The PDK used here is IHP SG13G2 with a modified .lib file: the timing, capacitance and power values were changed, while the .lef, .gds and wire RC files are unchanged. All results below are for the modified .lib, and differ from what the original PDK gives.

File: config.mk
export PLATFORM = ihp-sg13g2
export DESIGN_NAME = ifu_fetch
export DESIGN_NICKNAME = d
export VERILOG_FILES = /design/src/rtl/ifu_pkg.sv /design/src/rtl/ifu_inst_queue.sv /design/src/rtl/ifu_fetch.sv
export SDC_FILE = /design/constraint.sdc
export NUM_CORES = 1
export LEC_CHECK = 0
export ABC_AREA = 1
export BUFFER_PORTS_ARGS = -buffer_cell sg13g2_buf_4
export CAP_MARGIN = 15
export CORE_MARGIN = 25
export CORE_UTILIZATION = 49
export DETAILED_ROUTE_END_ITERATION = 8
export LIB_FILES = /design/modified/sg13g2_stdcell_typ_1p20V_25C.lib
export PLACE_DENSITY_LB_ADDON = 0.08
export SYNTH_ARGS = -nofsm -noshare
export SYNTH_HDL_FRONTEND = slang
export SYNTH_SLANG_ARGS = --single-unit
File: constraint.sdc
create_clock -name clk -period 2.5 [get_ports clk]
set_input_delay 0.375 -clock clk [delete_from_list [all_inputs] [get_ports clk]]
set_output_delay 0.375 -clock clk [all_outputs]
set_load 0.005 [all_outputs]
File: src/rtl/ifu_pkg.sv
// ifu_pkg: shared types and constants for the instruction-fetch unit.
//   PC_W / INST_W : PC and instruction word widths
//   PC_STEP       : sequential fetch increment (one 32-bit word)
//   state_t       : fetch FSM states (S_REQ, S_WAIT, S_DROP)
//   entry_t       : instruction queue entry {pc, inst}
//   misaligned()  : true when a PC is not word aligned
package ifu_pkg;

  localparam int unsigned PC_W   = 32;
  localparam int unsigned INST_W = 32;

  localparam logic [PC_W-1:0] PC_STEP = 32'd4;

  typedef enum logic [1:0] {
    S_REQ  = 2'd0,
    S_WAIT = 2'd1,
    S_DROP = 2'd2
  } state_t;

  typedef struct packed {
    logic [PC_W-1:0]   pc;
    logic [INST_W-1:0] inst;
  } entry_t;

  function automatic logic misaligned(input logic [PC_W-1:0] pc);
    return pc[1:0] != 2'b00;
  endfunction

endpackage

File: src/rtl/ifu_inst_queue.sv
// ifu_inst_queue: synchronous FIFO of fetched (pc, inst) pairs.
// Ports:
//   clk, rst_n  : clock, asynchronous active-low reset
//   flush       : discard all entries (wins over push and pop)
//   push        : write push_entry; accepted when not full or when popping
//   push_entry  : entry to write
//   pop         : consume the head entry (ignored when empty)
//   head        : current head entry, stable until popped
//   empty, full : occupancy flags
//   count       : number of valid entries (0..DEPTH)
// DEPTH must be a power of two and at least 2.
module ifu_inst_queue
  import ifu_pkg::*;
#(
  parameter int unsigned DEPTH = 2,
  localparam int unsigned AW   = $clog2(DEPTH)
) (
  input  logic          clk,
  input  logic          rst_n,
  input  logic          flush,
  input  logic          push,
  input  entry_t        push_entry,
  input  logic          pop,
  output entry_t        head,
  output logic          empty,
  output logic          full,
  output logic [AW:0]   count
);

  localparam logic [AW:0] FULL_CNT = (AW+1)'(DEPTH);

  // Pointers carry one extra wrap bit so full and empty are distinguishable.
  logic [AW:0] wr_ptr;
  logic [AW:0] rd_ptr;
  entry_t      slots [DEPTH];

  logic do_pop;
  logic do_push;

  assign count = wr_ptr - rd_ptr;
  assign empty = (count == '0);
  assign full  = (count == FULL_CNT);

  // A pop in the same cycle frees the slot, so a full queue can still accept.
  assign do_pop  = pop && !empty && !flush;
  assign do_push = push && (!full || (pop && !empty)) && !flush;

  always_ff @(posedge clk or negedge rst_n) begin
    if (!rst_n) begin
      wr_ptr <= '0;
      rd_ptr <= '0;
    end else if (flush) begin
      wr_ptr <= '0;
      rd_ptr <= '0;
    end else begin
      if (do_push) wr_ptr <= wr_ptr + 1'b1;
      if (do_pop)  rd_ptr <= rd_ptr + 1'b1;
    end
  end

  always_ff @(posedge clk) begin
    if (do_push) slots[wr_ptr[AW-1:0]] <= push_entry;
  end

  assign head = slots[rd_ptr[AW-1:0]];

endmodule

File: src/rtl/ifu_fetch.sv
// ifu_fetch: instruction-fetch stage owning the architectural PC.
// Ports:
//   clk, rst_n       : clock, asynchronous active-low reset
//   cur_pc           : PC of the next word to request (oldPC for next-PC logic)
//   redirect         : one-cycle pulse, taken branch/jump resolved
//   redirect_pc      : redirect target (newPC)
//   imem_req_valid   : fetch request valid
//   imem_req_ready   : memory accepts the request
//   imem_req_addr    : request word address (= cur_pc)
//   imem_rsp_valid   : response word valid, in order, >= 1 cycle after accept
//   imem_rsp_data    : response instruction word
//   inst_valid       : queue head valid toward decode
//   inst_ready       : decode consumes the head
//   inst_pc          : PC of the head instruction
//   inst_data        : head instruction word
//   fetch_misalign   : sticky misaligned-redirect flag
// Build option: IFU_FETCH_ALIGN_CHECK_EN
//   defined   - misaligned redirect sets fetch_misalign and halts fetching
//   undefined - fetch_misalign is 0 and redirect targets are word-aligned
module ifu_fetch
  import ifu_pkg::*;
#(
  parameter logic [PC_W-1:0] RESET_PC = 32'h0000_3000,
  parameter int unsigned     QDEPTH   = 2
) (
  input  logic              clk,
  input  logic              rst_n,
  output logic [PC_W-1:0]   cur_pc,
  input  logic              redirect,
  input  logic [PC_W-1:0]   redirect_pc,
  output logic              imem_req_valid,
  input  logic              imem_req_ready,
  output logic [PC_W-1:0]   imem_req_addr,
  input  logic              imem_rsp_valid,
  input  logic [INST_W-1:0] imem_rsp_data,
  output logic              inst_valid,
  input  logic              inst_ready,
  output logic [PC_W-1:0]   inst_pc,
  output logic [INST_W-1:0] inst_data,
  output logic              fetch_misalign
);

  localparam int unsigned CNT_W = $clog2(QDEPTH) + 1;

  state_t            state_q, state_d;
  logic [PC_W-1:0]   pc_q, pc_d;
  logic [PC_W-1:0]   req_pc_q, req_pc_d;

  logic              outstanding;
  logic              credit;
  logic              accept;
  logic              halt;
  logic [PC_W-1:0]   target;

  logic              q_push;
  logic              q_flush;
  entry_t            q_push_entry;
  entry_t            q_head;
  logic              q_empty;
  logic              q_full;
  logic [CNT_W-1:0]  q_count;

  // ---------------------------------------------------------------------------
  // Alignment handling
  // ---------------------------------------------------------------------------
`ifdef IFU_FETCH_ALIGN_CHECK_EN
  logic misalign_q;

  always_ff @(posedge clk or negedge rst_n) begin
    if (!rst_n) begin
      misalign_q <= 1'b0;
    end else if (redirect && misaligned(redirect_pc)) begin
      misalign_q <= 1'b1;
    end
  end

  // Target is kept unmodified so the faulting PC is visible on cur_pc.
  assign target         = redirect_pc;
  assign halt           = misalign_q;
  assign fetch_misalign = misalign_q;
`else
  assign target         = redirect_pc & 32'hFFFF_FFFC;
  assign halt           = 1'b0;
  assign fetch_misalign = 1'b0;
`endif

  // ---------------------------------------------------------------------------
  // Request channel
  // ---------------------------------------------------------------------------
  // Any state other than S_REQ has exactly one response in flight.
  assign outstanding = (state_q != S_REQ);

  // occupancy + outstanding < QDEPTH
  assign credit = !q_full &&
                  !(outstanding && (q_count == CNT_W'(QDEPTH - 1)));

  // In S_REQ nothing is pushed, so credit cannot drop while a request waits.
  assign imem_req_valid = rst_n && (state_q == S_REQ) && credit && !halt;
  assign imem_req_addr  = pc_q;
  assign accept         = imem_req_valid && imem_req_ready;
  assign cur_pc         = pc_q;

  // ---------------------------------------------------------------------------
  // Next-state logic
  // ---------------------------------------------------------------------------
  always_comb begin
    state_d  = state_q;
    pc_d     = pc_q;
    req_pc_d = req_pc_q;
    q_push   = 1'b0;
    q_flush  = 1'b0;

    if (redirect) begin
      // Same-cycle acceptance is cancelled: PC is not advanced and the
      // accepted request becomes the one to drop. A response arriving now is
      // the outstanding one and is discarded in place.
      pc_d    = target;
      q_flush = 1'b1;
      unique case (state_q)
        S_REQ:          state_d = accept ? S_DROP : S_REQ;
        S_WAIT, S_DROP: state_d = imem_rsp_valid ? S_REQ : S_DROP;
        default:        state_d = S_REQ;
      endcase
    end else begin
      unique case (state_q)
        S_REQ: begin
          if (accept) begin
            req_pc_d = pc_q;
            pc_d     = pc_q + PC_STEP;
            state_d  = S_WAIT;
          end
        end
        S_WAIT: begin
          if (imem_rsp_valid) begin
            q_push  = 1'b1;
            state_d = S_REQ;
          end
        end
        S_DROP: begin
          if (imem_rsp_valid) state_d = S_REQ;
        end
        default: state_d = S_REQ;
      endcase
    end
  end

  always_ff @(posedge clk or negedge rst_n) begin
    if (!rst_n) begin
      state_q  <= S_REQ;
      pc_q     <= RESET_PC;
      req_pc_q <= '0;
    end else begin
      state_q  <= state_d;
      pc_q     <= pc_d;
      req_pc_q <= req_pc_d;
    end
  end

  // ---------------------------------------------------------------------------
  // Instruction queue
  // ---------------------------------------------------------------------------
  assign q_push_entry = '{pc: req_pc_q, inst: imem_rsp_data};

  ifu_inst_queue #(
    .DEPTH (QDEPTH)
  ) u_queue (
    .clk        (clk),
    .rst_n      (rst_n),
    .flush      (q_flush),
    .push       (q_push),
    .push_entry (q_push_entry),
    .pop        (inst_ready),
    .head       (q_head),
    .empty      (q_empty),
    .full       (q_full),
    .count      (q_count)
  );

  assign inst_valid = !q_empty;
  assign inst_pc    = q_head.pc;
  assign inst_data  = q_head.inst;

endmodule

File: ihp-sg13g2_excerpts/config.mk
# From ihp-sg13g2/config.mk (excerpt)
# The design's config.mk overrides what is set with ?=.
export DONT_USE_CELLS += \
sg13g2_lgcp_1 \
sg13g2_sighold \
sg13g2_slgcp_1 \
sg13g2_dfrbp_2
export IO_PLACER_V ?= Metal2
export IO_PLACER_H ?= Metal3
export CORE_MARGIN ?= 17.5
export PLACE_DENSITY ?= 0.65
export MIN_ROUTING_LAYER    ?= Metal2
export MAX_ROUTING_LAYER    ?= Metal5
File: ihp-sg13g2_excerpts/tech.lef
# From ihp-sg13g2/lef/sg13g2_tech.lef (excerpt)
LAYER Metal1
  TYPE ROUTING ;
  DIRECTION HORIZONTAL ;
  PITCH 0.42 ;
  WIDTH 0.16 ;
END Metal1
LAYER Metal2
  TYPE ROUTING ;
  DIRECTION VERTICAL ;
  PITCH 0.48 ;
  WIDTH 0.20 ;
END Metal2
LAYER Metal3
  TYPE ROUTING ;
  DIRECTION HORIZONTAL ;
  PITCH 0.42 ;
  WIDTH 0.20 ;
END Metal3
LAYER Metal4
  TYPE ROUTING ;
  DIRECTION VERTICAL ;
  PITCH 0.48 ;
  WIDTH 0.20 ;
END Metal4
LAYER Metal5
  TYPE ROUTING ;
  DIRECTION HORIZONTAL ;
  PITCH 0.42 ;
  WIDTH 0.20 ;
END Metal5
# From ihp-sg13g2/lef/sg13g2_stdcell.lef (excerpt)
SITE CoreSite
  CLASS CORE ;
  SIZE 0.48 BY 3.78 ;
END CoreSite
File: ihp-sg13g2_excerpts/setRC.tcl
# From ihp-sg13g2/setRC.tcl (excerpt)
# kohm/um and pF/um, for estimates until the routed wires are extracted.
set_layer_rc -layer Metal2 -resistance 2.53519E-03 -capacitance 1.69121E-04
set_layer_rc -layer Metal3 -resistance 1.54329E-03 -capacitance 1.82832E-04
set_layer_rc -layer Metal4 -resistance 6.31424E-04 -capacitance 1.66454E-04
set_layer_rc -layer Metal5 -resistance 6.84051E-04 -capacitance 8.57431E-05
set_wire_rc -signal -resistance 2.07259E-03 -capacitance 1.73072E-04
set_wire_rc -clock -resistance 2.48603E-03 -capacitance 1.44812E-04
File: ihp-sg13g2_excerpts/modified/cells.lib
/* Modified .lib (not the original IHP SG13G2 values) */
/* An excerpt, not the whole library; the values are the modified ones that the flow read. It holds,
   for a selection of cell families, the type with the most total area after synthesis of the first
   run. Some cells of the worst setup path after synthesis of the first run are included. Some of
   that path's arcs have their delay table, with only the index points near the path's slews and
   loads. Of an arc's conditions, only those that set its delay on the path are kept. The other
   tables are samples, cut to their first index points. Everything else is left out. */
/* /design/modified/sg13g2_stdcell_typ_1p20V_25C.lib (modified) */
library (sg13g2_stdcell_typ_1p20V_25C) {
  delay_model : table_lookup;
  capacitive_load_unit (1,pf);
  leakage_power_unit : "1pW";
  time_unit : "1ns";
  voltage_unit : "1V";
  input_threshold_pct_fall : 50;
  input_threshold_pct_rise : 50;
  nom_voltage : 1.2;
  output_threshold_pct_fall : 50;
  output_threshold_pct_rise : 50;
  slew_lower_threshold_pct_fall : 20;
  slew_lower_threshold_pct_rise : 20;
  slew_upper_threshold_pct_fall : 80;
  slew_upper_threshold_pct_rise : 80;
  power_lut_template (POWER_7x7ds1) {
    variable_1 : input_transition_time;
    variable_2 : total_output_net_capacitance;
  }
  lu_table_template (TIMING_DELAY_7x7ds1) {
    variable_1 : input_net_transition;
    variable_2 : total_output_net_capacitance;
  }
  power_lut_template (passive_POWER_7x1ds1) {
    variable_1 : input_transition_time;
  }
  cell (sg13g2_a21oi_2) {
    area : 14.5152;
    pin (Y) {
      direction : "output";
      function : "!((A1*A2)+B1)";
      timing () {
        related_pin : "A1";
        timing_sense : negative_unate;
        timing_type : combinational;
        cell_fall (TIMING_DELAY_7x7ds1) {
          index_1 ("0.0186, 0.0966");
          index_2 ("0.001, 0.0468");
          values ( \
            "0.0433134, 0.160355", \
            "0.0764687, 0.210792" \
          );
        }
      }
    }
    pin (A1) {
      direction : "input";
      capacitance : 0.00732443;
    }
    pin (A2) {
      direction : "input";
      capacitance : 0.00766115;
    }
    pin (B1) {
      direction : "input";
      capacitance : 0.00710654;
    }
  }
  cell (sg13g2_a22oi_1) {
    area : 10.8486;
    cell_leakage_power : 172.193;
    pin (Y) {
      direction : "output";
      function : "!((A1*A2)+(B1*B2))";
    }
    pin (A1) {
      direction : "input";
      capacitance : 0.00391055;
    }
    pin (A2) {
      direction : "input";
      capacitance : 0.00390057;
    }
    pin (B1) {
      direction : "input";
      capacitance : 0.00382772;
    }
    pin (B2) {
      direction : "input";
      capacitance : 0.00379939;
    }
  }
  cell (sg13g2_and2_2) {
    area : 10.8864;
    pin (X) {
      direction : "output";
      function : "(A*B)";
      timing () {
        related_pin : "A";
        timing_sense : positive_unate;
        timing_type : combinational;
        cell_rise (TIMING_DELAY_7x7ds1) {
          index_1 ("0.0186, 0.0966");
          index_2 ("0.001, 0.0468");
          values ( \
            "0.089468, 0.174299", \
            "0.129102, 0.21485" \
          );
        }
      }
    }
    pin (A) {
      direction : "input";
      capacitance : 0.0029956;
    }
    pin (B) {
      direction : "input";
      capacitance : 0.0030128;
    }
  }
  cell (sg13g2_and3_2) {
    area : 12.7008;
    cell_leakage_power : 363.245;
    pin (X) {
      direction : "output";
      function : "(A*B*C)";
    }
    pin (A) {
      direction : "input";
      capacitance : 0.00301426;
    }
    pin (B) {
      direction : "input";
      capacitance : 0.00297827;
    }
    pin (C) {
      direction : "input";
      capacitance : 0.00298285;
    }
  }
  cell (sg13g2_buf_1) {
    area : 7.2576;
    cell_leakage_power : 196.364;
    pin (X) {
      direction : "output";
      function : "A";
      timing () {
        related_pin : "A";
        timing_sense : positive_unate;
        timing_type : combinational;
        cell_rise (TIMING_DELAY_7x7ds1) {
          index_1 ("0.0186, 0.0966, 0.174");
          index_2 ("0.001, 0.0234, 0.039");
          values ( \
            "0.0795214, 0.184504, 0.254226", \
            "0.132759, 0.238765, 0.3086", \
            "0.166061, 0.273246, 0.342949" \
          );
        }
      }
    }
    pin (A) {
      direction : "input";
      capacitance : 0.00226339;
    }
  }
  cell (sg13g2_dfrbpq_1) {
    area : 48.9888;
    cell_leakage_power : 791.3;
    pin (Q) {
      direction : "output";
      function : "IQ";
      timing () {
        related_pin : "CLK";
        timing_sense : non_unate;
        timing_type : rising_edge;
        cell_rise (TIMING_DELAY_7x7ds1) {
          index_1 ("0.0186, 0.0966, 0.174");
          index_2 ("0.0234, 0.039, 0.0648");
          values ( \
            "0.423172, 0.505906, 0.643177", \
            "0.496031, 0.578986, 0.715574", \
            "0.544828, 0.627762, 0.764329" \
          );
        }
      }
    }
    pin (CLK) {
      direction : "input";
      capacitance : 0.0034344;
      internal_power () {
        rise_power (passive_POWER_7x1ds1) {
          index_1 ("0.0186, 0.0966");
          values ( \
            "0.00784323, 0.00756895" \
          );
        }
      }
    }
    pin (D) {
      direction : "input";
      capacitance : 0.00176033;
    }
    pin (RESET_B) {
      direction : "input";
      capacitance : 0.00630746;
    }
    ff (IQ,IQN) {
      clear : "RESET_B'";
      clocked_on : "CLK";
      next_state : "D";
    }
  }
  cell (sg13g2_inv_1) {
    area : 5.4432;
    cell_leakage_power : 81.9042;
    pin (Y) {
      direction : "output";
      function : "!(A)";
    }
    pin (A) {
      direction : "input";
      capacitance : 0.0025807;
    }
  }
  cell (sg13g2_inv_2) {
    area : 7.2576;
    pin (Y) {
      direction : "output";
      function : "!(A)";
      timing () {
        related_pin : "A";
        timing_sense : negative_unate;
        timing_type : combinational;
        cell_rise (TIMING_DELAY_7x7ds1) {
          index_1 ("0.0186, 0.0966, 0.174");
          index_2 ("0.001, 0.0468");
          values ( \
            "0.0241404, 0.113808", \
            "0.0454457, 0.171067", \
            "0.0557908, 0.216142" \
          );
        }
      }
    }
    pin (A) {
      direction : "input";
      capacitance : 0.00510739;
    }
  }
  cell (sg13g2_mux2_1) {
    area : 18.144;
    cell_leakage_power : 327.631;
    pin (X) {
      direction : "output";
      function : "(!S*A0)+(S*A1)";
      timing () {
        related_pin : "A0";
        timing_sense : positive_unate;
        timing_type : combinational;
        cell_rise (TIMING_DELAY_7x7ds1) {
          index_1 ("0.0186, 0.0966");
          index_2 ("0.001, 0.0234");
          values ( \
            "0.139972, 0.265091", \
            "0.202892, 0.328601" \
          );
        }
      }
    }
    pin (A0) {
      direction : "input";
      capacitance : 0.00272494;
    }
    pin (A1) {
      direction : "input";
      capacitance : 0.00282692;
    }
    pin (S) {
      direction : "input";
      capacitance : 0.0049493;
    }
  }
  cell (sg13g2_nand2_1) {
    area : 7.2576;
    cell_leakage_power : 85.3079;
    pin (Y) {
      direction : "output";
      function : "!(A*B)";
      internal_power () {
        related_pin : "B";
        rise_power (POWER_7x7ds1) {
          index_1 ("0.0186, 0.0966");
          index_2 ("0.001, 0.0234, 0.039");
          values ( \
            "0.00224424, 0.00241398, 0.00238558", \
            "0.00206872, 0.00225736, 0.00226334" \
          );
        }
      }
    }
    pin (A) {
      direction : "input";
      capacitance : 0.00253962;
    }
    pin (B) {
      direction : "input";
      capacitance : 0.00262075;
    }
  }
  cell (sg13g2_nand2_2) {
    area : 10.8864;
    pin (Y) {
      direction : "output";
      function : "!(A*B)";
      timing () {
        related_pin : "A";
        timing_sense : negative_unate;
        timing_type : combinational;
        cell_fall (TIMING_DELAY_7x7ds1) {
          index_1 ("0.0186, 0.0966");
          index_2 ("0.001, 0.0468, 0.078");
          values ( \
            "0.0510766, 0.236416, 0.358772", \
            "0.0895421, 0.312588, 0.436431" \
          );
        }
      }
    }
    pin (A) {
      direction : "input";
      capacitance : 0.00492063;
    }
    pin (B) {
      direction : "input";
      capacitance : 0.00502755;
    }
  }
  cell (sg13g2_nor2_1) {
    area : 7.2576;
    cell_leakage_power : 99.5082;
    pin (Y) {
      direction : "output";
      function : "!(A+B)";
      timing () {
        related_pin : "A";
        timing_sense : negative_unate;
        timing_type : combinational;
        cell_rise (TIMING_DELAY_7x7ds1) {
          index_1 ("0.0186, 0.0966");
          index_2 ("0.001, 0.0234, 0.039");
          values ( \
            "0.0817984, 0.337188, 0.512257", \
            "0.127941, 0.397878, 0.573536" \
          );
        }
      }
    }
    pin (A) {
      direction : "input";
      capacitance : 0.00331434;
    }
    pin (B) {
      direction : "input";
      capacitance : 0.00318178;
    }
  }
  cell (sg13g2_o21ai_1) {
    area : 9.072;
    cell_leakage_power : 182.362;
    pin (Y) {
      direction : "output";
      function : "!((A1+A2)*B1)";
      timing () {
        related_pin : "B1";
        timing_sense : negative_unate;
        timing_type : combinational;
        when : "(!A1 * A2)";
        cell_rise (TIMING_DELAY_7x7ds1) {
          index_1 ("0.0186, 0.0966");
          index_2 ("0.001, 0.0234, 0.039");
          values ( \
            "0.0280461, 0.111133, 0.167082", \
            "0.0534914, 0.157564, 0.214729" \
          );
        }
      }
      internal_power () {
        related_pin : "B1";
        rise_power (POWER_7x7ds1) {
          index_1 ("0.0186, 0.0966, 0.174");
          index_2 ("0.001, 0.0234");
          values ( \
            "0.00122556, 0.00159721", \
            "0.00111457, 0.0014264", \
            "0.00122187, 0.00132172" \
          );
        }
      }
    }
    pin (A1) {
      direction : "input";
      capacitance : 0.00411329;
    }
    pin (A2) {
      direction : "input";
      capacitance : 0.00407553;
    }
    pin (B1) {
      direction : "input";
      capacitance : 0.00391575;
    }
  }
  cell (sg13g2_or2_2) {
    area : 10.8864;
    cell_leakage_power : 358.093;
    pin (X) {
      direction : "output";
      function : "(A+B)";
      timing () {
        related_pin : "A";
        timing_sense : positive_unate;
        timing_type : combinational;
        cell_rise (TIMING_DELAY_7x7ds1) {
          index_1 ("0.0186, 0.0966, 0.174");
          index_2 ("0.001, 0.0468");
          values ( \
            "0.0745667, 0.154769", \
            "0.121097, 0.20216", \
            "0.152882, 0.236346" \
          );
        }
      }
    }
    pin (A) {
      direction : "input";
      capacitance : 0.00316836;
    }
    pin (B) {
      direction : "input";
      capacitance : 0.00294588;
    }
  }
  cell (sg13g2_tiehi) {
    area : 7.2576;
    cell_leakage_power : 61.5501;
    pin (L_HI) {
      direction : "output";
      function : "1";
    }
  }
  cell (sg13g2_xnor2_1) {
    area : 14.5152;
    cell_leakage_power : 192.819;
    pin (Y) {
      direction : "output";
      function : "!(A^B)";
      timing () {
        related_pin : "A";
        timing_sense : non_unate;
        timing_type : combinational;
        cell_rise (TIMING_DELAY_7x7ds1) {
          index_1 ("0.0186, 0.0966, 0.174");
          index_2 ("0.001, 0.0234, 0.039");
          values ( \
            "0.101721, 0.348596, 0.516769", \
            "0.153224, 0.40875, 0.577604", \
            "0.185218, 0.460706, 0.631018" \
          );
        }
      }
    }
    pin (A) {
      direction : "input";
      capacitance : 0.00607153;
    }
    pin (B) {
      direction : "input";
      capacitance : 0.00549537;
    }
  }
}
(results with the modified .lib)
======== Word-level counts from Yosys, hierarchy flattened ========
Memories as Yosys holds them, arrays and structs flattened.
Index checks and enable logic that the tools add are counted.
cells by class
  equal/unequal tests ..................... 6
  add/subtract/negate cells ............... 4
  bitwise logic cells ..................... 1
  muxes and demuxes ....................... 20
  reduce and logical (&&, ||, !) cells .... 25
operators with widths
  kind                                                                      number
  32-bit two-way mux                                                        3
  32-bit by 3-bit adder with 32-bit output (second input constant)          1
  2-bit two-way mux                                                         9
  2-bit nonzero test                                                        5
  1-bit logical AND                                                         9
  2-bit case mux with 2 select lines                                        2
  1-bit two-way mux                                                         6
  2-bit by 1-bit adder with 2-bit output (second input constant)            2
  2-bit by 1-bit == test with 1-bit output (second input constant)          2
  2-bit == test (second input constant)                                     2
  1-bit logical NOT                                                         4
  2-bit logical NOT                                                         2
  2-bit AND reduction                                                       2
  3-bit by 1-bit inequality test with 1-bit output (second input constant)  1
  3-bit inequality test (second input constant)                             1
  3-bit AND reduction                                                       1
  2-bit OR reduction                                                        1
  2-bit subtractor                                                          1
  1-bit logical OR                                                          1
  1-bit NOT                                                                 1
storage, ports and cells
  logic and storage cells ................. 62
  memories ................................ 1
  bits of input ports ..................... 70
  bits in writable memories ............... 128
  register bits after elaboration ......... 70
memories
  memory         words  width  read ports  clocked after Yosys merged registers in  wr ports  line                  text
  u_queue.slots  2      64     1           0                                        1         ifu_inst_queue.sv:35  entry_t slots [DEPTH];

======== Depth between registers and ports, before layout ========
Gate-level depths: netlist of the first run.
  depth in word-level cells ............... 10
  mapped depth ............................ 14

======== By module ========
From an unflattened synthesis of the first run, not the netlist that was laid out.
unflattened totals
  cell total of the unflattened synthesis .. 935
  area, all modules ....................... 16822.1 um^2
by module, submodules not included
  module          cells an instance  area each (um^2)  times used
  ifu_inst_queue  610                11314.6           1
  ifu_fetch       325                5507.5            1

======== Worst setup path before layout of the first run ========
Ideal clock, no wire load.
  path kind ............................... flip-flop to flip-flop
  start ................................... register pc_q[3] (netlist: cur_pc[3])
  end ..................................... register pc_q[27] (netlist: cur_pc[27])
  cell stages (with the launch flop) ...... 15
  path slack .............................. -0.175 ns
  period minus slack after synthesis ...... 2.675 ns
  arrival ................................. 2.423 ns
  buffers on the path ..................... 0
  library setup time ...................... 0.252 ns
  path through ............................ dfrbpq_1 -> and3_2 -> and4_2 -> and3_2 -> and3_2 -> and3_2 -> and3_2 -> and3_2 -> and3_2 -> and2_2 -> and2_2 -> nand2_2 -> inv_2 -> a21oi_2 -> o21ai_1
on the way
  word-level cells in the longest chain between the ends .. 4
ends and longest elaborated chain
  what                                      line              text
  from (decl)                               ifu_fetch.sv:46   logic [PC_W-1:0] pc_q, pc_d;
  from (signal assigned)                    ifu_fetch.sv:154  pc_q <= pc_d;
  32-bit by 3-bit adder with 32-bit output  ifu_fetch.sv:129  pc_d = pc_q + PC_STEP;
  32-bit two-way mux                        ifu_fetch.sv:127  if (accept) begin
  32-bit two-way mux                        ifu_fetch.sv:125  unique case (state_q)
  32-bit two-way mux                        ifu_fetch.sv:113  if (redirect) begin
Every way passes these cells. The select of a mux whose other input is x is not followed.
A chain may end at the register's enable or synchronous reset.

======== Worst setup path after layout of the first run ========
Ends and elaborated chain as after synthesis.

======== The excerpt's cells in the synthesized netlist of the first run ========
instances and area
  library cell                   number  total area (um^2)
  dfrbpq_1                       190     9307.9
  o21ai_1                        198     1796.3
  nand2_1                        166     1204.8
  mux2_1                         62      1124.9
  buf_1                          69      500.8
  inv_1                          83      451.8
  a22oi_1                        25      271.2
  xnor2_1                        9       130.6
  nor2_1                         17      123.4
  and3_2                         9       114.3
  nand2_2                        5       54.4
  inv_2                          5       36.3
  and2_2                         2       21.8
  a21oi_2                        1       14.5
  or2_2                          1       10.9
  tiehi                          1       7.3
  types not in the excerpt (17)  58      586.1
  total                          901     15757.1

======== Cell delays on the worst setup path before layout of the first run ========
Ideal clock, no wire load.
start of the path
  path kind ............................... flip-flop to flip-flop
  launch clock arrival .................... 0.0000 ns
arc by arc
  library cell  timing arc  edges         slew at the input (ns)  load (pF)  arc delay (ns)
  dfrbpq_1      CLK to Q    rise to rise  0.0000                  0.0269     0.4243
  and3_2        A to X      rise to rise  0.2237                  0.0141     0.2331
  and4_2        B to X      rise to rise  0.0662                  0.0099     0.2115
  and3_2        A to X      rise to rise  0.0651                  0.0143     0.1728
  and3_2        A to X      rise to rise  0.0639                  0.0089     0.1608
  and3_2        A to X      rise to rise  0.0537                  0.0154     0.1695
  and3_2        A to X      rise to rise  0.0631                  0.0112     0.1652
  and3_2        A to X      rise to rise  0.0579                  0.0135     0.1677
  and3_2        A to X      rise to rise  0.0628                  0.0145     0.1722
  and2_2        A to X      rise to rise  0.0649                  0.0115     0.1326
  and2_2        A to X      rise to rise  0.0506                  0.0125     0.1271
  nand2_2       A to Y      rise to fall  0.0525                  0.0099     0.1068
  inv_2         A to Y      fall to rise  0.1166                  0.0073     0.0665
  a21oi_2       A1 to Y     rise to fall  0.0534                  0.0038     0.0658
  o21ai_1       B1 to Y     fall to rise  0.0678                  0.0018     0.0473
at the end point
  arrival ................................. 2.4232 ns
  required time ........................... 2.2479 ns
  path slack .............................. -0.1753 ns

(results with the modified .lib)
==> results.txt, run 1 <==
The largest vdd supply drop is 3937 uV. The largest incremental delay on the critical path is 0.37 ns. The flip-flop and latch count after synthesis is 190. The final total power is 8.825 mW. STA classifies the critical path startpoint as a flip-flop.

For this run, the leading register cell type out of synthesis is sg13g2_dfrbpq_1. Counting stages on the worst path, the most repeated cell is sg13g2_and3_2. In this run the tool buffered the top-level ports with 191 buffer cells. The worst hold slack came out at 0.02764 ns. The maximum clock skew at final layout came out at 0.008248 ns. The total area inside the core boundary comes to 0.03172 mm2.

The fraction of layout cells with a size suffix above 1 came out at 27.54%. The area growth from synthesis to layout came out at 46.39%. In this run the remaining antenna-violating nets after routing total 0. The least setup slack across all paths after layout is -0.01099 ns. The routed length per placed instance is 24.11 um. The max-fanout violation count is 1.

The largest net degree at the start of global routing is 17. The repair_antennas step left the layout with diodes totalling 0. CTS placed an instance of sg13g2_buf_8 at the clock tree root.

Traced cell by cell, the critical path runs through and3_2 -> and4_2 -> and3_2 -> and3_2 -> and3_2 -> and3_2 -> and3_2 -> and3_2 -> and2_2 -> and2_2 -> nand2_2 -> inv_2 -> a21oi_2 -> o21ai_1. The net total in the final layout came out at 1437. In the finished design, the share of the clock period the worst path needs comes to 100.4%. The type of the tightest min-delay check is primary input to flip-flop.

The number of top-level pins is 201. The worst setup path is captured at a flip-flop. The via count of the first global-routing pass came to 7503. Derived from the worst setup path, the maximum achievable clock frequency is 398.2 MHz.

The die covers 0.05259 mm2. The placer congestion estimate is 0.5609. The site row count is 47. The design received a total of 0 well taps at floorplan. The worst setup path is of the flip-flop to flip-flop kind. The count of placed standard cells in the final layout, fillers left out came out at 1369. By instance count, the leading cell after synthesis is sg13g2_o21ai_1. The post-DP HPWL is 25010 um. The number of max-slew violations in the final report came out at 0. Sorting the synthesized cells by how often they occur yields 198 x sg13g2_o21ai_1, 190 x sg13g2_dfrbpq_1, 166 x sg13g2_nand2_1.

Of all cell types, the one taking the most synthesized area is sg13g2_dfrbpq_1. The initial antenna violation count came out at 0. For this run, the number of Yosys warnings is 1.

The total overflow reported by the global router came out at 0. The flow ran to the end, but the final reports show violations. The per-instance average area after synthesis is 17.49 um2. The first global-routing pass estimated 48970 um of wire.

Sorting the synthesized cells by area gives the leading types as sg13g2_dfrbpq_1 59%, sg13g2_o21ai_1 11%, sg13g2_nand2_1 7.6%. The pin slew with the least headroom to its limit is 0.4124 ns. The max-slew headroom at the worst pin is 83.55%. CTS built an H-tree with a depth of 5. The routed design has 33000 um of wire. Global routing consumed, over all layers together, 8.142% of the routing resources. The detailed router finished its first iteration with 280 violations.

The netlist uses 33 different library cells. Before antenna repair, the detailed router went through 6 iterations. At the worst endpoint, the required time is 2.90 ns. The detailed-route DRC error count came out at 0.

The top-area cell type share of the netlist area came out at 59.07%. The number of hold violations in the final report was 0. The total standard cell area after synthesis is 0.01576 mm2. The slowest stage of the critical path belongs to the cell sg13g2_dfrbpq_2. The number of placed instances, taps included, is 1266.

The checks that failed: max-fanout violations, negative setup slack. The CTS buffer count is 49. At the later pin of the worst-skew pair, clock insertion delay measures 0.66 ns. The power density over the cells is 382.5 mW/mm2. Summed over all cells, the static leakage comes to 993.1 nW.

The clock drives 190 sinks. The total of endpoints with negative setup slack in the final report came out at 1. The starting density of the core came out at 49.67%. The die boundary height is 229.3 um.

The number of buffers between clock root and the deepest sink came out at 3. Across the run, the number of max-cap violations was 0. Synthesis produced a netlist whose cell count is 901. The routed layout has 7014 vias. At the worst endpoint, the arrival time is 2.91 ns.

Setup repair after global routing could not meet its margin everywhere. The total negative setup slack came out at -0.01099 ns. The sequential cell area fraction in the yosys report is 59.07%. The smallest clock period supported by the final layout is computed as 2.511 ns. Along the worst path, the maximum fanout reaches 4. The CTS tree is done. The die is 229.3 um wide. The number of vias per cell came out at 5.123. Clock-pin slew was measured on the worst setup and hold paths at 0.05 ns. The final core area utilization came out at 72.72%.
critical path, delay by kind of cell, from the launching register on:
| kind | cells | cell delay, ns |
|---|---|---|
| flops | 1 | 0.37 |
| buf+inv | 1 | 0.07 |
| compound gates | 2 | 0.13 |
| simple gates | 11 | 1.70 |
registers in the layout, indices dropped and copies added (netlist names):
register,cells
u_queue.slots,124
cur_pc,30
req_pc_q,30
state_q,2
u_queue.rd_ptr,2
u_queue.wr_ptr,2
path summary, 6_finish.rpt:
kind / startpoint / endpoint / slack [ns] / cells after the start
worst max-delay path: cur_pc[3]$_DFFE_PN0P_ / cur_pc[27]$_DFFE_PN0P_ / -0.01 / 14
worst min register to register: u_queue.slots[0][16]$_DFFE_PP_ / u_queue.slots[0][16]$_DFFE_PP_ / 0.56 / 2
max in group asynchronous: rst_n / req_pc_q[8]$_DFFE_PN0P_ / 0.92 / 4
worst min-delay path: redirect_pc[11] / cur_pc[11]$_DFFE_PN0P_ / 0.03 / 3
min in group asynchronous: rst_n / cur_pc[28]$_DFFE_PN0P_ / 0.10 / 1
worst max register to register: cur_pc[3]$_DFFE_PN0P_ / cur_pc[27]$_DFFE_PN0P_ / -0.01 / 14
layout make-up:
class | instances | area, um2
clock buffers | 53 | 1548
fillers | 1384 | 8655
inverters | 88 | 491.7
multi-input cells | 535 | 5376
flip-flops and latches | 190 | 9321
tie cells | 131 | 950.7
repair buffers | 372 | 5382
cells by family (layout without fill, tap and decap cells):
logic type	count (synthesis)	after routing	share of synthesized area, %
AO/OA/AOI/OAI	233	233	13.75
flip-flops	190	190	59.07
AND/OR/NAND/NOR	230	230	11.64
buffers and inverters	174	513	7.381
other	2	131	0.09212
XOR/XNOR	10	10	0.9212
multiplexers	62	62	7.139
layer usage:
metal / part of all wire [%] / wire length, um / GRT usage (%)
Metal3: 49 / 16090 / 14.34
Metal4: 0.75 / 247 / 0.05901
Metal2: 50 / 16660 / 18.55
Metal5: 0 / 0 / 0
cell usage in the layout, fill, tap and decap left out, types with 8 or more instances in the layout:
cell	instances
sg13g2_a21oi_1	8
sg13g2_dlygate4sd3_1	26
sg13g2_and3_2	9
sg13g2_nand2_2	25
sg13g2_buf_16	25
sg13g2_inv_1	83
sg13g2_nor2_1	15
sg13g2_mux2_1	62
sg13g2_buf_1	81
sg13g2_a22oi_1	25
sg13g2_buf_8	71
sg13g2_o21ai_1	198
sg13g2_xnor2_1	9
sg13g2_dfrbpq_1	183
sg13g2_nand2_1	146
sg13g2_buf_4	201
sg13g2_tiehi	124
sg13g2_buf_2	21
report_power, final:
group          switching [mW]  internal, mW
Clock                    1.00          1.96
Combinational           0.861          1.10
Sequential              0.251          3.66
Total                    2.11          6.71
repair_timing:
action / 4_1_cts / 5_1_grt
resized for setup: 39 / 96
setup buffers: 6 / 18
pin swaps: 5 / 11
hold buffers: 19 / 7
hold endpoints to repair: 29 / 9
gates cloned: 0 / 0
setup endpoints to repair: 99 / 166
metrics by stage:
| step | worst slack, ns | cell area, um2 |
|---|---|---|
| 2_1_floorplan | -0.09818 | 16700 |
| 3_3_place_gp | -0.02159 | 20080 |
| 3_5_place_dp | -0.3178 | 20090 |
| 4_1_cts | -0.02999 | 22230 |
| 5_1_grt | -0.1280 | 23070 |
| 6_report | -0.01099 | 23070 |
Note: power is estimated with default switching activity, not from simulation.
==> inputs of run 2 (changes only) <==
--- a/config.mk
+++ b/config.mk
@@ -9,10 +9,13 @@
 export BUFFER_PORTS_ARGS = -buffer_cell sg13g2_buf_4
 export CAP_MARGIN = 15
 export CORE_MARGIN = 25
-export CORE_UTILIZATION = 49
+export CORE_UTILIZATION = 50
 export DETAILED_ROUTE_END_ITERATION = 8
 export LIB_FILES = /design/modified/sg13g2_stdcell_typ_1p20V_25C.lib
 export PLACE_DENSITY_LB_ADDON = 0.08
+export REMOVE_ABC_BUFFERS = 1
+export SLEW_MARGIN = 15
 export SYNTH_ARGS = -nofsm -noshare
 export SYNTH_HDL_FRONTEND = slang
+export SYNTH_HIERARCHICAL = 1
 export SYNTH_SLANG_ARGS = --single-unit
(results with the modified .lib)
==> results.txt, run 2 <==
The number of port buffers came out at 193. Once detailed placement completed, the half-perimeter wirelength came to 29360 um. The x dimension of the die is 233.3 um.

The Metal4 routed wirelength came out at 547 um. The maximum clock skew at final layout came out at 0.01021 ns. The total core area is 0.03309 mm2. The worst endpoint required time came out at 2.92 ns. The final worst-path cycle share came out at 117.3%.

The area occupied by registers is 0.009509 mm2. The least setup slack across all paths after layout is -0.4318 ns. The area of the die came out at 0.05443 mm2. The die boundary height came out at 233.3 um. Clock-pin slew was measured on the worst setup and hold paths at 0.05 ns. The via count of the first global-routing pass came out at 8578. After detailed routing, the wire length on Metal2 is 20370 um. In this run the deepest clock path goes through 3 buffers.

The starting density of the core came out at 50.77%. The tree built by TritonCTS fans out to 194 sinks. Leaving out fill and tap cells, the most frequent cell in the layout is sg13g2_o21ai_1. Setup repair after global routing could not meet its margin everywhere.

The CTS buffer count came out at 49. STA classifies the critical path endpoint as a flip-flop. The max-fanout violation count came out at 1. Entering global routing, the biggest net connects 17 pins. The total negative setup slack came out at -5.834 ns. The worst setup slack after placement is -0.4288 ns. The pin slew with the least headroom to its limit came out at 0.4720 ns. The cell count after placement came out at 1347. In this run the worst path has a maximum fanout of 7. The total of endpoints with negative setup slack in the final report came out at 35. Synthesis produced a netlist whose cell count is 933. The number of hold violations in the final report came out at 0.

The detailed-route DRC error count came out at 0. The leakage power figure is 1041 nW. The maximum achievable frequency is 341.1 MHz. The global routing usage summed across all routing layers came out at 9.098%. The number of max-slew violations in the final report came out at 0. The number of nets with antenna violations after routing is 0. For this run, the detailed router's first-pass iteration total came to 4.

The checks that failed: max-fanout violations, negative setup slack. The routed length per placed instance came out at 26.82 um. The power density over the cells is 351.0 mW/mm2. The count of placed standard cells in the final layout, fillers left out is 1450. The total overflow reported by the global router came out at 0. The area growth from synthesis to layout came out at 46.78%.

The CTS H-tree depth is 5. The max-slew headroom at the worst pin is 81.17%. The kind of launch point of the worst setup path is a flip-flop. The worst setup path is of the flip-flop to flip-flop kind.

The number of antenna diodes in the final layout is 0. Summing every instance area after synthesis gives 0.01680 mm2. The max-cap violation count came out at 0. The aggregate routed wire length is 38890 um.

The arrival time at the worst endpoint is 3.35 ns. The first global-routing pass estimated 57890 um of wire. For the finished layout, the period the worst path requires is 2.932 ns.

The number of tapcells came out at 0. The number of top-level pins came out at 201. The multi-input gate area in the final layout came out at 0.005781 mm2.

The filler cell count in the final layout came out at 1387. The tree is rooted in a sg13g2_buf_8. The per-instance average area after synthesis came out at 18.01 um2. The flow ran to the end, but the final reports show violations. After detailed routing, the number of vias per cell comes to 5.492.

The number of warnings printed during yosys synthesis is 4. The violation count after the first detailed-routing iteration came out at 333. The net total in the final layout is 1520. At the end of routability-driven placement, the weighted congestion stood at 0.5621. The library cells used most frequently in the layout, excluding fill and tap cells, are 312 x sg13g2_o21ai_1, 196 x sg13g2_buf_4, 191 x sg13g2_dfrbpq_1. The fraction of layout cells with a size suffix above 1 is 26.62%.

The initial antenna violation count was 0. The min-delay analysis places its worst path in the category primary input to flip-flop. The flip-flop count of the largest register, all copies and words added is 128.

The clock latency of the later-clocked register in the worst-skew pair came out at 0.65 ns. The largest vdd supply drop came out at 5242 uV. After detailed routing, the Metal3 layer carries 17970 um of wire. The CTS tree is done. The site row count came out at 48.

The routed via count is 7964.
-- run 2: final cells by class --
cell class,instances,area share [%]
timing repair buffer,433,25.51
sequential,194,38.56
inverter,103,2.303
clock buffer,51,6.217
multi-input combinational,534,23.44
tie,135,3.973
-- run 2: path summary, 6_finish.rpt --
kind	startpoint	to	slack [ns]	depth (start not counted)
max reg2reg	cur_pc[2]$_DFFE_PN0P_	cur_pc[26]$_DFFE_PN0P_	-0.43	16
max in group asynchronous	rst_n	cur_pc[10]$_DFFE_PN0P_	0.83	5
min reg2reg	u_queue/slots[0][10]$_DFFE_PP_	u_queue/slots[0][10]$_DFFE_PP_	0.52	2
min in group asynchronous	rst_n	cur_pc[26]$_DFFE_PN0P_	0.40	2
min	imem_rsp_data[20]	u_queue/slots[0][20]$_DFFE_PP_	0.04	3
max	cur_pc[2]$_DFFE_PN0P_	cur_pc[26]$_DFFE_PN0P_	-0.43	16
-- run 2: where the power goes --
| part | switching [mW] | internal [mW] | total [mW] |
|---|---|---|---|
| registers | 0.248 | 3.59 | 3.84 |
| clock network | 1.02 | 1.95 | 2.97 |
| logic | 0.828 | 1.02 | 1.85 |
-- run 2: layer usage --
metal,global-route usage (%),up-vias,share of wire [%]
Metal5,0,-,0
Metal4,0.02402,0,1.4
Metal3,15.70,96,46
Metal2,21.20,3658,52
Metal1,-,4210,-
-- run 2: stage by stage --
step           hold WS [ns]  cell area [um2]  total power, mW  utilization, %
6_report            0.03766            24660            8.655           74.52
4_1_cts           0.0001511            23900            8.626           72.21
3_3_place_gp         0.4937            21320            5.523           64.41
5_1_grt            0.002843            24660            9.057           74.52
2_1_floorplan        0.4659            16750            4.539               -
3_5_place_dp         0.5017            21320            5.556           64.41
-- run 2: worst max-delay path, stage by stage, from the launching register on --
cell and delay, ns:
sg13g2_dfrbpq_1 0.36, sg13g2_and3_2 0.17, sg13g2_and3_2 0.15, sg13g2_and3_2 0.15
sg13g2_and3_2 0.15, sg13g2_and3_2 0.18, sg13g2_and3_2 0.16, sg13g2_and3_2 0.15
sg13g2_and3_2 0.15, sg13g2_and3_2 0.15, sg13g2_and3_2 0.16, sg13g2_and3_2 0.16
sg13g2_and3_2 0.21, sg13g2_buf_1 0.17, sg13g2_nor2_2 0.08, sg13g2_o21ai_1 0.06
sg13g2_nand2_2 0.10
-- run 2: repair_timing --
| action | 4_1_cts | 5_1_grt |
|---|---|---|
| endpoints found under the setup margin | 204 | 186 |
| gates resized for setup | 87 | 69 |
| gates cloned | 0 | 0 |
| pin swaps | 7 | 9 |
| setup buffers | 8 | 21 |
| hold buffers | 23 | 3 |
| hold endpoints to repair | 38 | 4 |
